[config.mk]
export PLATFORM = ihp-sg13g2
export DESIGN_NAME = paddle_quad_decoder
export DESIGN_NICKNAME = d
export VERILOG_FILES = /design/src/rtl/pong_pkg.sv /design/src/rtl/sync_glitch_filter.sv /design/src/rtl/paddle_quad_decoder.sv
export SDC_FILE = /design/constraint.sdc
export NUM_CORES = 1
export LEC_CHECK = 0
export BUFFER_PORTS_ARGS = -buffer_cell sg13g2_buf_2
export CELL_PAD_IN_SITES_DETAIL_PLACEMENT = 0
export CELL_PAD_IN_SITES_GLOBAL_PLACEMENT = 1
export CORE_MARGIN = 25
export CORE_UTILIZATION = 52
export CTS_BUF_LIST = sg13g2_buf_4
export DETAILED_ROUTE_END_ITERATION = 7
export HOLD_SLACK_MARGIN = 0.05
export PLACE_DENSITY = 0.95
export SKIP_LAST_GASP = 1
export SLEW_MARGIN = 10
export SYNTH_ARGS = -nofsm -noshare
export SYNTH_HDL_FRONTEND = slang
export SYNTH_HIERARCHICAL = 1
export SYNTH_SLANG_ARGS = --single-unit
[constraint.sdc]
create_clock -name clk25 -period 2.32 [get_ports clk25]
set_input_delay 0 -clock clk25 [delete_from_list [all_inputs] [get_ports clk25]]
set_output_delay 0 -clock clk25 [all_outputs]
set_load 0.05 [all_outputs]
[src/rtl/pong_pkg.sv]
`default_nettype none
// ============================================================================
//  Module      : pong_pkg
//  Description : Shared paddle geometry and quadrature direction encoding
//                for the pong game logic.
//  Revision    : 1.0 - initial release
// ============================================================================
package pong_pkg;

    localparam int POS_W        = 9;
    localparam int PADDLE_STEP  = 4;
    localparam int PADDLE_MIN   = 0;
    localparam int PADDLE_MAX   = 508;
    localparam int PADDLE_RESET = 256;

    // Encoding matches the modulo-4 phase difference (cur - prev), which keeps
    // the decoder a plain subtraction.
    typedef enum logic [1:0] {
        QD_NONE = 2'd0,
        QD_FWD  = 2'd1,
        QD_ILL  = 2'd2,
        QD_REV  = 2'd3
    } qd_dir_t;

    // Gray state {a,b} to phase index: 00->0, 01->1, 11->2, 10->3.
    function automatic logic [1:0] gray_to_phase(input logic [1:0] g);
        return {g[1], g[1] ^ g[0]};
    endfunction

    // Classifies one transition of the filtered encoder pins.
    function automatic qd_dir_t qd_decode(input logic [1:0] prev,
                                          input logic [1:0] cur);
        logic [1:0] diff;
        diff = gray_to_phase(cur) - gray_to_phase(prev);
        case (diff)
            2'd0:    return QD_NONE;
            2'd1:    return QD_FWD;
            2'd2:    return QD_ILL;
            default: return QD_REV;
        endcase
    endfunction

endpackage
`default_nettype wire

[src/rtl/sync_glitch_filter.sv]
`default_nettype none
// ============================================================================
//  Module      : sync_glitch_filter
//  Description : Two-flop synchroniser followed by a stability filter. The
//                filtered output only follows the synchronised input after it
//                has differed for FILT_CYCLES consecutive cycles.
//  Revision    : 1.0 - initial release
// ============================================================================
module sync_glitch_filter #(
    parameter int FILT_CYCLES = 8
) (
    input  logic clk25,
    input  logic rst_n,
    input  logic i_din,
    output logic o_sync,
    output logic o_filt
);

    localparam int c_cnt_w = (FILT_CYCLES > 1) ? $clog2(FILT_CYCLES) : 1;
    localparam logic [c_cnt_w-1:0] c_last = c_cnt_w'(FILT_CYCLES - 1);

    logic               r_meta;
    logic               r_sync;
    logic               r_filt;
    logic [c_cnt_w-1:0] r_cnt;

    // Plain two-flop synchroniser for the asynchronous pin.
    always_ff @(posedge clk25 or negedge rst_n) begin
        if (!rst_n) begin
            r_meta <= 1'b0;
            r_sync <= 1'b0;
        end else begin
            r_meta <= i_din;
            r_sync <= r_meta;
        end
    end

    // Stability counter: any return to the filtered value restarts the count.
    always_ff @(posedge clk25 or negedge rst_n) begin
        if (!rst_n) begin
            r_filt <= 1'b0;
            r_cnt  <= '0;
        end else if (r_sync != r_filt) begin
            if (r_cnt == c_last) begin
                r_filt <= r_sync;
                r_cnt  <= '0;
            end else begin
                r_cnt <= r_cnt + c_cnt_w'(1);
            end
        end else begin
            r_cnt <= '0;
        end
    end

    assign o_sync = r_sync;
    assign o_filt = r_filt;

endmodule
`default_nettype wire

[src/rtl/paddle_quad_decoder.sv]
`default_nettype none
// ============================================================================
//  Module      : paddle_quad_decoder
//  Description : Rotary-encoder front end for the paddle. Filters both pins,
//                decodes Gray-code quadrature, accumulates edges into steps,
//                saturates the position at the playfield limits and keeps a
//                frame-stable copy of the position.
//  Revision    : 1.0 - initial release
// ============================================================================
module paddle_quad_decoder #(
    parameter int POS_W          = pong_pkg::POS_W,
    parameter int STEP           = pong_pkg::PADDLE_STEP,
    parameter int POS_MIN        = pong_pkg::PADDLE_MIN,
    parameter int POS_MAX        = pong_pkg::PADDLE_MAX,
    parameter int RESET_POS      = pong_pkg::PADDLE_RESET,
    parameter int FILT_CYCLES    = 8,
    parameter int EDGES_PER_STEP = 1
) (
    input  logic             clk25,
    input  logic             rst_n,
    input  logic             rota,
    input  logic             rotb,
    input  logic             frame_strobe,
    output logic [POS_W-1:0] paddle_pos,
    output logic [POS_W-1:0] paddle_pos_frame,
    output logic             move_pulse,
    output logic             move_dir,
    output logic             sat_pulse,
    output logic             armed,
    output logic [7:0]       err_cnt
);

    import pong_pkg::*;

    localparam logic [POS_W:0]     c_step      = (POS_W+1)'(STEP);
    localparam logic [POS_W:0]     c_min       = (POS_W+1)'(POS_MIN);
    localparam logic [POS_W:0]     c_max       = (POS_W+1)'(POS_MAX);
    localparam logic [POS_W-1:0]   c_reset_pos = POS_W'(RESET_POS);
    localparam logic signed [3:0]  c_eps_pos   = 4'(EDGES_PER_STEP);
    localparam logic signed [3:0]  c_eps_neg   = 4'(-EDGES_PER_STEP);

    logic w_sync_a, w_filt_a;
    logic w_sync_b, w_filt_b;

    sync_glitch_filter #(.FILT_CYCLES(FILT_CYCLES)) u_filt_a (
        .clk25  (clk25),
        .rst_n  (rst_n),
        .i_din  (rota),
        .o_sync (w_sync_a),
        .o_filt (w_filt_a)
    );

    sync_glitch_filter #(.FILT_CYCLES(FILT_CYCLES)) u_filt_b (
        .clk25  (clk25),
        .rst_n  (rst_n),
        .i_din  (rotb),
        .o_sync (w_sync_b),
        .o_filt (w_filt_b)
    );

    logic [1:0]        r_warm;
    logic              r_armed;
    logic [1:0]        r_prev;
    logic signed [3:0] r_acc;
    logic [7:0]        r_err;
    logic              r_req_up;
    logic              r_req_dn;
    logic [POS_W-1:0]  r_pos;
    logic [POS_W-1:0]  r_pos_frame;
    logic              r_move;
    logic              r_dir;
    logic              r_sat;

    logic [1:0]        w_cur;
    logic              w_warm_done;
    logic              w_stable;
    qd_dir_t           w_qd;
    logic signed [3:0] w_delta;
    logic signed [3:0] w_acc_sum;
    logic [POS_W:0]    w_pos_ext;
    logic [POS_W:0]    w_up_sum;
    logic [POS_W:0]    w_next_ext;
    logic [POS_W-1:0]  w_pos_next;
    logic              w_at_limit;

    // Quadrature classification of the filtered pins and accumulator preview.
    always_comb begin
        w_cur       = {w_filt_a, w_filt_b};
        // Right after reset the synchroniser still holds its reset zeros, so
        // equality with the filter is meaningless until two clocks have passed.
        w_warm_done = (r_warm == 2'd2);
        w_stable    = (w_sync_a == w_filt_a) && (w_sync_b == w_filt_b);
        w_qd        = qd_decode(r_prev, w_cur);
        w_delta     = 4'sd0;
        case (w_qd)
            QD_FWD:  w_delta = 4'sd1;
            QD_REV:  w_delta = -4'sd1;
            default: w_delta = 4'sd0;
        endcase
        w_acc_sum = r_acc + w_delta;
    end

    // Arming, edge decode, illegal-transition counting and step requests.
    always_ff @(posedge clk25 or negedge rst_n) begin
        if (!rst_n) begin
            r_warm   <= 2'd0;
            r_armed  <= 1'b0;
            r_prev   <= 2'b00;
            r_acc    <= 4'sd0;
            r_err    <= 8'd0;
            r_req_up <= 1'b0;
            r_req_dn <= 1'b0;
        end else begin
            r_req_up <= 1'b0;
            r_req_dn <= 1'b0;
            if (!w_warm_done) begin
                r_warm <= r_warm + 2'd1;
            end
            if (!r_armed) begin
                if (w_warm_done && w_stable) begin
                    r_armed <= 1'b1;
                    r_prev  <= w_cur;
                end
            end else begin
                r_prev <= w_cur;
                if (w_qd == QD_ILL) begin
                    if (r_err != 8'hFF) begin
                        r_err <= r_err + 8'd1;
                    end
                end else if (w_acc_sum == c_eps_pos) begin
                    r_req_up <= 1'b1;
                    r_acc    <= 4'sd0;
                end else if (w_acc_sum == c_eps_neg) begin
                    r_req_dn <= 1'b1;
                    r_acc    <= 4'sd0;
                end else begin
                    r_acc <= w_acc_sum;
                end
            end
        end
    end

    // Saturating next position, computed one bit wider so it can never wrap.
    always_comb begin
        w_pos_ext  = {1'b0, r_pos};
        w_up_sum   = w_pos_ext + c_step;
        w_next_ext = w_pos_ext;
        w_at_limit = 1'b0;
        if (r_req_up) begin
            w_next_ext = (w_up_sum > c_max) ? c_max : w_up_sum;
            w_at_limit = (w_next_ext == c_max);
        end else if (r_req_dn) begin
            w_next_ext = (w_pos_ext < c_min + c_step) ? c_min : (w_pos_ext - c_step);
            w_at_limit = (w_next_ext == c_min);
        end
        w_pos_next = w_next_ext[POS_W-1:0];
    end

    // Position register, status pulses and the frame-stable copy.
    always_ff @(posedge clk25 or negedge rst_n) begin
        if (!rst_n) begin
            r_pos       <= c_reset_pos;
            r_pos_frame <= c_reset_pos;
            r_move      <= 1'b0;
            r_dir       <= 1'b0;
            r_sat       <= 1'b0;
        end else begin
            r_pos  <= w_pos_next;
            r_move <= (w_pos_next != r_pos);
            // A step that ends on a limit, clipped or landing exactly, flags sat.
            r_sat  <= (r_req_up || r_req_dn) && w_at_limit;
            if (r_req_up) begin
                r_dir <= 1'b1;
            end else if (r_req_dn) begin
                r_dir <= 1'b0;
            end
            // Captures the registered value, so a coincident update is not seen.
            if (frame_strobe) begin
                r_pos_frame <= r_pos;
            end
        end
    end

    assign paddle_pos       = r_pos;
    assign paddle_pos_frame = r_pos_frame;
    assign move_pulse       = r_move;
    assign move_dir         = r_dir;
    assign sat_pulse        = r_sat;
    assign armed            = r_armed;
    assign err_cnt          = r_err;

endmodule
`default_nettype wire

# ---- Yosys cells after proc, flatten, opt, wreduce, memory -nomap -nowiden
# Cells that the tools add are included.
# Widths: inputs -> output; s select.
dict set report totals {
  reg_bits 52
  in_bits 5
  out_inout_bits 30
  word_cells 89
}
dict set report classes {
  addsub 8
  order_cmp 2
  n_eq_ne 17
  mux 27
  bitwise_logic 3
  reduce_logical 12
}
# operator count
set ops {}
lappend ops {{$mux 10} 2}
lappend ops {{$mux 9} 2}
lappend ops {{$mux 1} 13}
lappend ops {{$mux 3} 4}
lappend ops {{$add 9x3->10 const B} 1}
lappend ops {{$eq 10x9->1 const B} 1}
lappend ops {{$gt 10x9->1 const B} 1}
lappend ops {{$logic_not 10->1} 1}
lappend ops {{$sub 9x3->10 const B} 1}
lappend ops {{$lt 9x3->1 const B} 1}
lappend ops {{$ne 9x9->1} 1}
lappend ops {{$add 8x1->8 const B} 1}
lappend ops {{$eq 2x2->1 const B} 4}
lappend ops {{$mux 4} 2}
lappend ops {{$ne 8x8->1 const B} 1}
lappend ops {{$pmux 4 s2} 1}
lappend ops {{$add 3x1->3 const B} 2}
lappend ops {{$eq 3x3->1 const B} 2}
lappend ops {{$pmux 2 s3} 1}
lappend ops {{$reduce_and 2->1} 3}
lappend ops {{$add 4x4->4} 1}
lappend ops {{$eq 2x1->1 const B} 2}
lappend ops {{$eq 4x1->1 const B} 1}
lappend ops {{$eq 4x2->1 const B} 1}
lappend ops {{other kinds (12)} 19}

# ---- Depth between registers and ports, before layout
# Gate-level depths: netlist of the first run.
dict set report logic_depth {
  depth_word 12
  mapped_depth 7
  mapped_depth_nobuf 6
}

# ---- Modules after synthesis
# The synthesis of the first run kept the hierarchy.
# module n_inst cells_each area_each_um2 seq_area_each_um2
set modules_own_cells {}
lappend modules_own_cells {paddle_quad_decoder 1 225 3880.9 1959.6}
lappend modules_own_cells {sync_glitch_filter 2 15 393.7 293.9}

# ---- Worst setup path after synthesis of the first run
# Ideal clock, no wire load.
dict set report synth_timing {
  path_kind {register to register}
  from {register r_pos[4], in the netlist paddle_pos[4]}
  to {register r_move, in the netlist move_pulse}
  setup_ns 0.125
  arrival_ns 1.116
  required_time_ns 2.195
  slack_ns 1.079
  stages_incl_launch_ff 8
  n_path_buf 2
  synth_period_minus_slack_ns 1.241
  cell_sequence {dfrbpq_1 -> buf_4 -> nand3_1 -> nor4_1 -> and2_1 -> buf_2 -> a21o_1 -> o21ai_1}
}
dict set report synth_via {
  elab_chain_len 5
  elab_cells_between_ends 9
  classes_between {add/sub (2); order compare (2); eq/ne (1); mux (4)}
}
# element line
set synth_rtl {}
lappend synth_rtl {{from (decl)} paddle_quad_decoder.sv:68} ;# logic [POS_W-1:0] r_pos;
lappend synth_rtl {{from (signal assigned)} paddle_quad_decoder.sv:162} ;# r_pos <= c_reset_pos;
lappend synth_rtl {{from (signal assigned)} paddle_quad_decoder.sv:168} ;# r_pos <= w_pos_next;
lappend synth_rtl {{$add 9x3->10 (tied with other cells)} paddle_quad_decoder.sv:146} ;# w_up_sum = w_pos_ext + c_step;
lappend synth_rtl {{$gt 10x9->1 / $mux 10 (equally long branches)} {paddle_quad_decoder.sv:150, paddle_quad_decoder.sv:153}}
lappend synth_rtl {{$mux 10 / $mux 9 (equally long branches)} {paddle_quad_decoder.sv:150, paddle_quad_decoder.sv:152}}
lappend synth_rtl {{$mux 9} paddle_quad_decoder.sv:149} ;# if (r_req_up) begin
lappend synth_rtl {{$ne 9x9->1 (*)} paddle_quad_decoder.sv:169} ;# r_move <= (w_pos_next != r_pos);
lappend synth_rtl {{to (signal assigned)} paddle_quad_decoder.sv:169}
lappend synth_rtl {{to (decl)} paddle_quad_decoder.sv:70} ;# logic r_move;
# Mark *: on every way between the ends. The rest lies on a longest branch, timed or not.
# A chain may end at the register's enable or synchronous reset.

# ---- Worst setup path after layout of the first run
dict set report layout_timing {
  from {register u_filt_b.r_filt, in the netlist u_filt_b/o_filt}
  to {register r_acc[0]}
}
dict set report layout_via {
  elab_chain_len 10
  elab_cells_between_ends 17
  classes_between {add/sub (2); eq/ne (7); mux (4); bitwise (2); reduce/logical (2)}
}
# element line
set layout_rtl {}
lappend layout_rtl {{from (decl)} sync_glitch_filter.sv:24} ;# logic r_filt;
lappend layout_rtl {{from (signal assigned)} sync_glitch_filter.sv:45} ;# r_filt <= r_sync;
lappend layout_rtl {{$xor 1x1->1 (*)} pong_pkg.sv:27} ;# return {g[1], g[1] ^ g[0]};
lappend layout_rtl {{$sub 2x2->2 (*)} pong_pkg.sv:34} ;# diff = gray_to_phase(cur) - gray_to_phase(prev);
lappend layout_rtl {{$eq 2x2->1 (tied with other cells)} pong_pkg.sv:35} ;# case (diff)
lappend layout_rtl {{$pmux 2 s3 (*)} pong_pkg.sv:35}
lappend layout_rtl {{$eq 2x2->1 / $eq 2x1->1 (equally long branches)} paddle_quad_decoder.sv:95} ;# case (w_qd)
lappend layout_rtl {{$pmux 4 s2} paddle_quad_decoder.sv:95}
lappend layout_rtl {{$add 4x4->4} paddle_quad_decoder.sv:100} ;# w_acc_sum = r_acc + w_delta;
lappend layout_rtl {{$eq 4x1->1} paddle_quad_decoder.sv:133} ;# end else if (w_acc_sum == c_eps_neg) begin
lappend layout_rtl {{$mux 4} paddle_quad_decoder.sv:133}
lappend layout_rtl {{$mux 4} paddle_quad_decoder.sv:130} ;# end else if (w_acc_sum == c_eps_pos) begin
lappend layout_rtl {{to (signal assigned)} paddle_quad_decoder.sv:137} ;# r_acc <= w_acc_sum;
lappend layout_rtl {{to (decl)} paddle_quad_decoder.sv:64} ;# logic signed [3:0] r_acc;
# Marks and branches as above.

==> results of run 1 <==
## final cells by class
class,instances,area [um2],share of cell area (%)
Clock buffer,9,131,2.51
Clock inverter,4,21.8,0.418
Inverter,12,67.1,1.29
Multi-Input combinational cell,185,1980,38.0
Sequential cell,52,2550,48.9
Timing Repair Buffer,52,466,8.95
## layer usage
metal | vias up | part of all wire [%] | global-route usage [%]
Metal1 | 1040 | - | -
Metal2 | 856 | 54 | 12.1
Metal3 | 13 | 45 | 8.14
Metal4 | 0 | 0.77 | 0
Metal5 | - | 0 | 0
## sequential cells by signal, summed over array words and instances, names as in the netlist, 2 cells and up
register,cells
u_filt_a/r_cnt,3
r_warm,2
r_prev,2
paddle_pos,9
paddle_pos_frame,9
u_filt_b/r_cnt,3
err_cnt,8
r_acc,4
## layout by cell type, fill, tap and decap left out
cell type / instances
buf_4: 9
nand3b_1: 2
or2_2: 1
a21oi_2: 1
inv_1: 15
nor3_1: 10
nand2_2: 2
and2_1: 7
nand2b_1: 9
and4_1: 1
xor2_1: 9
a21oi_1: 17
buf_1: 15
a22oi_1: 2
nand4_1: 3
o21ai_1: 21
and3_1: 3
or2_1: 1
nand2_1: 16
nor4_1: 3
buf_2: 34
nor3_2: 2
mux2_2: 1
dlygate4sd3_1: 3
nor2_1: 23
or3_2: 1
nor2b_1: 1
mux2_1: 13
dfrbpq_1: 52
a21o_1: 5
a221oi_1: 2
or3_1: 2
nand3_1: 11
xnor2_1: 16
inv_2: 1
## per-stage QoR
step	hold slack (ps)	utilization (%)	setup WS [ps]
3_3_place_gp	91.4	58.7	1090
6_report	156	61.1	962
3_5_place_dp	92.3	58.7	1010
2_1_floorplan	32.2	-	1080
5_1_grt	165	61.1	864
4_1_cts	156	61.1	983
## report_power, final
part / internal [W] / switching [W]
logic: 0.000312 / 0.000504
clock network: 0.000148 / 0.000188
registers: 0.00146 / 0.000124
## logic make-up after synthesis
| kind of cell | Yosys count | share of synthesized area (%) |
|---|---|---|
| AOI/OAI and AO/OA | 48 | 10.1 |
| xor gates and xnor gates | 25 | 7.77 |
| buffers and inverters | 18 | 3.07 |
| DFF | 52 | 54.6 |
| muxes | 14 | 5.48 |
| and+or+nand+nor | 98 | 19.0 |
## critical path, delay by kind of cell, from the launching register on
| kind | cells | cell delay [ps] |
|---|---|---|
| flops | 1 | 280 |
| compound gates | 4 | 420 |
| simple gates | 1 | 200 |
| xor+xnor | 1 | 320 |
## path summary, 6_finish.rpt
path / start / end / slack [ps] / cells after the start
min in group clk25: u_filt_b/r_meta$_DFF_PN0_ / u_filt_b/o_sync$_DFF_PN0_ / 200 / 0
worst max register to register: u_filt_b/o_filt$_DFFE_PN0P_ / r_acc[0]$_DFFE_PN0P_ / 960 / 6
worst min register to register: u_filt_b/r_meta$_DFF_PN0_ / u_filt_b/o_sync$_DFF_PN0_ / 200 / 0
max in group asynchronous: rst_n / paddle_pos[6]$_DFF_PN0_ / 1660 / 4
worst min-delay path: rst_n / u_filt_a/r_cnt[0]$_DFF_PN0_ / 160 / 2
worst max-delay path: u_filt_b/o_filt$_DFFE_PN0P_ / r_acc[0]$_DFFE_PN0P_ / 960 / 6
==> flow_summary_export.csv, run 1 <==
group,metric,value,unit
place,hpwl,5680,um
global_route,grt_pass1_vias,1996,
detailed_routing,viasPerCell,6.08,
timing,slew_viol_final,0,
logic_synthesis,ys_warn_count,5,
global_route,grt_pass1_wl,12200,um
logic_synthesis,ys_top_cells_by_area,"dfrbpq_1, mux2_1, xnor2_1, o21ai_1, nor2_1",
detailed_routing,wl_metal4,56,um
critical_path,path_max_fanout,8,
detailed_routing,wl_metal2,3980,um
timing,finalSetupViolCount,0,
detailed_routing,wl_metal3,3280,um
worst_hold_path,worst_hold_path_type,"primary input to asynchronous set/reset pin",
place,io_buffers,34,
timing,finalCritPeriodShare,58.5,%
logic_synthesis,ys_types,35,
floorplanning,ioPinCount,35,
logic_synthesis,synthFlopType,"dfrbpq_1",
clocking,cts_buffer_depth,2,
job,drv_cap,0,
detailed_routing,wl,7310,um
cells_and_area,nets,317,
timing,fin_setup_tns,0,ps
detailed_routing,routedWlPerCell,23.3,um
timing,maxSlewHeadroom,87.8,%
cells_and_area,fillers,425,
logic_synthesis,synth_common_cells,"dfrbpq_1, nor2_1, o21ai_1",
clocking,h-tree-depth,3,
critical_path,critPathKind,"flip-flop to flip-flop",
timing,worst_pin_slew,305,ps
timing,drv_fanout,0,
clocking,root_buffer,"buf_4",
global_route,grt-ovfl-total,0,
timing,skew,5.90,ps
cells_and_area,diodes,0,
floorplanning,taps,0,
detailed_routing,route.vias.total,1909,
logic_synthesis,syn_inst,255,
logic_synthesis,yosysMostFrequentCell,"dfrbpq_1",
clocking,cts_setup_buffers,0,
floorplanning,rows,24,
power,ir_drop,0.00991,V
global_route,grt_max_degree,9,
logic_synthesis,syn_nets,260,
clocking,cts.clk_slew.worst_paths,50,ps
critical_path,crit_arrival,1460,ps
clocking,cts_resized,0,
place,dp.cells,298,
power,p_leak,237,nW
critical_path,startpoint_type,"flip-flop",
detailed_routing,first_iter_violations,113,
logic_synthesis,avgSynthCellArea,18.3,um2
global_route,grt_usage,4.96,%
floorplanning,die_y,145,um
critical_path,crit_chain,"xor2_1, nand3_1, a221oi_1, o21ai_1, a21o_1, o21ai_1",
critical_path,critPathRequiredTime,2420,ps
place,place.gp.congestion,0.517,
critical_path,critPathMostFrequentCell,"o21ai_1",
logic_synthesis,ys_ff_latch,52,
detailed_routing,drt_first_pass_iters,4,
floorplanning,core_area,0.00853,mm2
critical_path,crit_path_end_kind,"flip-flop",
timing,period_needed,1360,ps
clocking,cts_sinks,52,
cells_and_area,finalNonFillerCells,314,
critical_path,slowest_delay,320,ps
power,total_power,0.00274,W
clocking,cts_tree,"built",
cells_and_area,drive_gt1_share,16.6,%
cells_and_area,stdcell_area,0.00521,mm2
status,status,"finished, final reports clean",
timing,fmax,0.736,GHz
logic_synthesis,ys_seq_area_share,54.6,%
timing,rsz0062_at_grt,"false",
cells_and_area,area_delta_synth_final,11.6,%
clocking,clk-insertion-delay-late,230,ps
clocking,postCtsHoldBufs,3,
logic_synthesis,synth_top_area_share,54.6,%
global_route,antenna_found_initial,0,
floorplanning,initial_core_util,54.7,%
place,placed_area,0.00501,mm2
critical_path,crit_path_top_delay_cell,"xor2_1",
logic_synthesis,post-synth-top-area-cell,"dfrbpq_1",
logic_synthesis,synthesis.area,0.00467,mm2
timing,hold_viol,0,
detailed_routing,remaining_drc_errors,0,
floorplanning,die_area,0.0210,mm2
floorplanning,die_w,145,um
power,power.density,525,mW/mm2
detailed_routing,drtAntennaViolNets,0,
clocking,cts_inserted_buffers,9,
(Power assumes the default switching activity.)
==> run 2: changes to the inputs <==
--- a/config.mk
+++ b/config.mk
@@ -9,11 +9,11 @@
 export CELL_PAD_IN_SITES_DETAIL_PLACEMENT = 0
 export CELL_PAD_IN_SITES_GLOBAL_PLACEMENT = 1
 export CORE_MARGIN = 25
-export CORE_UTILIZATION = 52
+export CORE_UTILIZATION = 48
 export CTS_BUF_LIST = sg13g2_buf_4
 export DETAILED_ROUTE_END_ITERATION = 7
 export HOLD_SLACK_MARGIN = 0.05
-export PLACE_DENSITY = 0.95
+export PLACE_DENSITY = 0.91
 export SKIP_LAST_GASP = 1
 export SLEW_MARGIN = 10
 export SYNTH_ARGS = -nofsm -noshare
==> constraint.sdc (replaced) <==
create_clock -name clk25 -period 1.4 [get_ports clk25]
set_input_delay 0 -clock clk25 [delete_from_list [all_inputs] [get_ports clk25]]
set_output_delay 0 -clock clk25 [all_outputs]
set_load 0.05 [all_outputs]
==> run 2 against run 1 <==
Effect of this change:
- sequential cell count is the same
- clock power increased by 68%
- register-to-register slack lost 850 ps
- first-iteration DRC count shrank 1.8%
- utilization is 4.2 points lower
- largest cell class unchanged
- final area up 1.0%
==> flow_summary_export.csv, run 2 (synthesized netlist as in run 1, its figures left out) <==
group,metric,value,unit
status,status,"finished, final reports clean",
global_route,grt_max_degree,9,
worst_hold_path,min_from,"u_filt_a/r_meta$_DFF_PN0_",
critical_path,startpoint_type,"flip-flop",
detailed_routing,route.vias.total,1969,
critical_path,critPathMostFrequentCell,"xnor2_1",
place,place.gp.congestion,0.520,
critical_path,crit_path_end_kind,"flip-flop",
global_route,grt_pass1_wl,12700,um
cells_and_area,fillers,505,
worst_hold_path,min_to,"u_filt_a/o_sync$_DFF_PN0_",
floorplanning,rows,25,
timing,finalCritPeriodShare,92.3,%
critical_path,crit_arrival,1400,ps
cells_and_area,area_delta_synth_final,12.8,%
clocking,clk-insertion-delay-late,230,ps
worst_hold_path,whs_path_depth,0,
floorplanning,taps,0,
critical_path,path_max_fanout,7,
cells_and_area,final_common_cell,"dfrbpq_1",
global_route,grt_usage,5.07,%
power,switchingPower,0.00137,W
clocking,h-tree-depth,3,
power,power_frac_comb,30.5,%
global_route,grt_pass1_vias,2021,
floorplanning,die_w,149,um
place,io_buffers,34,
detailed_routing,drtAntennaViolNets,0,
detailed_routing,drt_first_pass_iters,4,
detailed_routing,viasPerCell,6.15,
timing,hold_viol,0,
power,ir_drop,0.00633,V
cells_and_area,multi_input_area,0.00198,mm2
global_route,grt-ovfl-total,0,
detailed_routing,wl,7600,um
clocking,root_buffer,"buf_4",
critical_path,critPathRequiredTime,1510,ps
timing,maxSlewHeadroom,89.1,%
clocking,cts_sinks,52,
timing,finalSetupViolCount,0,
clocking,cts_inserted_buffers,9,
power,power.density,869,mW/mm2
timing,drv_fanout,0,
power,seqPwrFrac,57.2,%
clocking,cts_tree,"built",
place,placed_area,0.00505,mm2
cells_and_area,drive_gt1_share,16.6,%
cells_and_area,seqCellArea,0.00255,mm2
power,p_leak,273,nW
cells_and_area,stdcell_area,0.00527,mm2
place,hpwl,5880,um
cells_and_area,nets,323,
floorplanning,ioPinCount,35,
global_route,antenna_found_initial,0,
timing,slew_viol_final,0,
critical_path,rr_worst_depth,6,
critical_path,timing.rr.end,"r_acc[0]$_DFFE_PN0P_",
timing,whs,200,ps
detailed_routing,remaining_drc_errors,0,
clocking,cts.clk_slew.worst_paths,50,ps
timing,worst_pin_slew,273,ps
detailed_routing,first_iter_violations,111,
critical_path,crit_path_top_delay_cell,"dfrbpq_1",
power,p_int,0.00320,W
detailed_routing,routedWlPerCell,23.8,um
floorplanning,die_y,149,um
critical_path,crit_chain,"xnor2_1, xnor2_1, or2_2, or2_1, a21o_1, o21ai_1",
floorplanning,initial_core_util,50.5,%
critical_path,critPathKind,"flip-flop to flip-flop",
timing,fin_setup_tns,0,ps
timing,skew,6.82,ps
floorplanning,die_area,0.0221,mm2
floorplanning,core_area,0.00925,mm2
clocking,cts_setup_buffers,0,
critical_path,r2r_slack,110,ps
timing,rsz0062_at_grt,"false",
cells_and_area,mostFrequentLayoutCells,"dfrbpq_1, buf_2, nor2_1, o21ai_1, buf_1",
cells_and_area,diodes,0,
job,drv_cap,0,
critical_path,timing.rr.start,"u_filt_b/o_filt$_DFFE_PN0P_",
power,clock_power_share,12.3,%
clocking,cts_buffer_depth,2,
timing,fmax,0.774,GHz
critical_path,slowest_delay,280,ps
worst_hold_path,worst_hold_path_type,"flip-flop to flip-flop",
power,swShare,30.0,%
timing,period_needed,1290,ps
-- run 2: cell types whose count changed in the layout (fill, tap and decap cells not counted) --
cell	previous run	this run
dlygate4sd3_1	3	4
buf_2	34	35
buf_1	15	19
-- run 2: metrics by stage --
step           worst slack, ps  std cells  utilization [%]  power, W
2_1_floorplan              159        255                -   0.00365
3_3_place_gp               183        303             54.5   0.00401
3_5_place_dp               117        303             54.5   0.00404
4_1_cts                    115        320             56.9   0.00461
5_1_grt                   9.45        320             56.9   0.00484
6_report                   108        320             56.9   0.00458
-- run 2: repair_timing --
action                                  CTS  global route
resized for setup                         0             0
hold endpoints to repair                  7             0
hold buffers                              4             0
endpoints found under the setup margin    0             1
-- run 2: layer usage --
metal   share of wire [%]  vias up  wire length [um]  track usage (%)
Metal3                 44       32              3330             7.74
Metal2                 54      886              4130             13.2
Metal1                  -     1051                 -                -
Metal4                1.9        0               144                0
Metal5                  0        -                 0                0
-- run 2: power groups by stage --
| stage | Combinational [W] | Clock, W | Sequential, W |
|---|---|---|---|
| 2_1_floorplan | 0.000758 | 0 | 0.00290 |
| 3_3_place_gp | 0.00137 | 0 | 0.00264 |
| 3_5_place_dp | 0.00139 | 0 | 0.00265 |
| 4_1_cts | 0.00140 | 0.000587 | 0.00262 |
| 5_1_grt | 0.00154 | 0.000647 | 0.00265 |
| 6_report | 0.00140 | 0.000563 | 0.00262 |
-- run 2: how the worst max path moves through the flow --
stage	endpoint	slack, ps	from
2_1_floorplan	move_pulse$_DFF_PN0_	160	paddle_pos[4]$_DFF_PN0_
5_1_grt	r_acc[2]$_DFFE_PN0P_	9	u_filt_a/o_filt$_DFFE_PN0P_
3_3_place_gp	r_acc[0]$_DFFE_PN0P_	180	u_filt_b/o_filt$_DFFE_PN0P_
3_5_place_dp	r_acc[0]$_DFFE_PN0P_	120	u_filt_b/o_filt$_DFFE_PN0P_
6_report	r_acc[0]$_DFFE_PN0P_	110	u_filt_b/o_filt$_DFFE_PN0P_
4_1_cts	r_acc[0]$_DFFE_PN0P_	110	u_filt_b/o_filt$_DFFE_PN0P_
-- run 2: area by class of cell --
class	count	share of cell area, %
sequential	52	48.4
clock inverter	4	0.414
multi-input combinational	185	37.6
inverter	12	1.27
clock buffer	9	2.48
timing repair buffer	58	9.89
-- run 2: worst max-delay path: cells and delay by family, from the launching register on --
kind / cells / cell delay (ps)
compound gates: 2 / 160
simple gates: 2 / 280
xor+xnor: 2 / 460
flops: 1 / 280
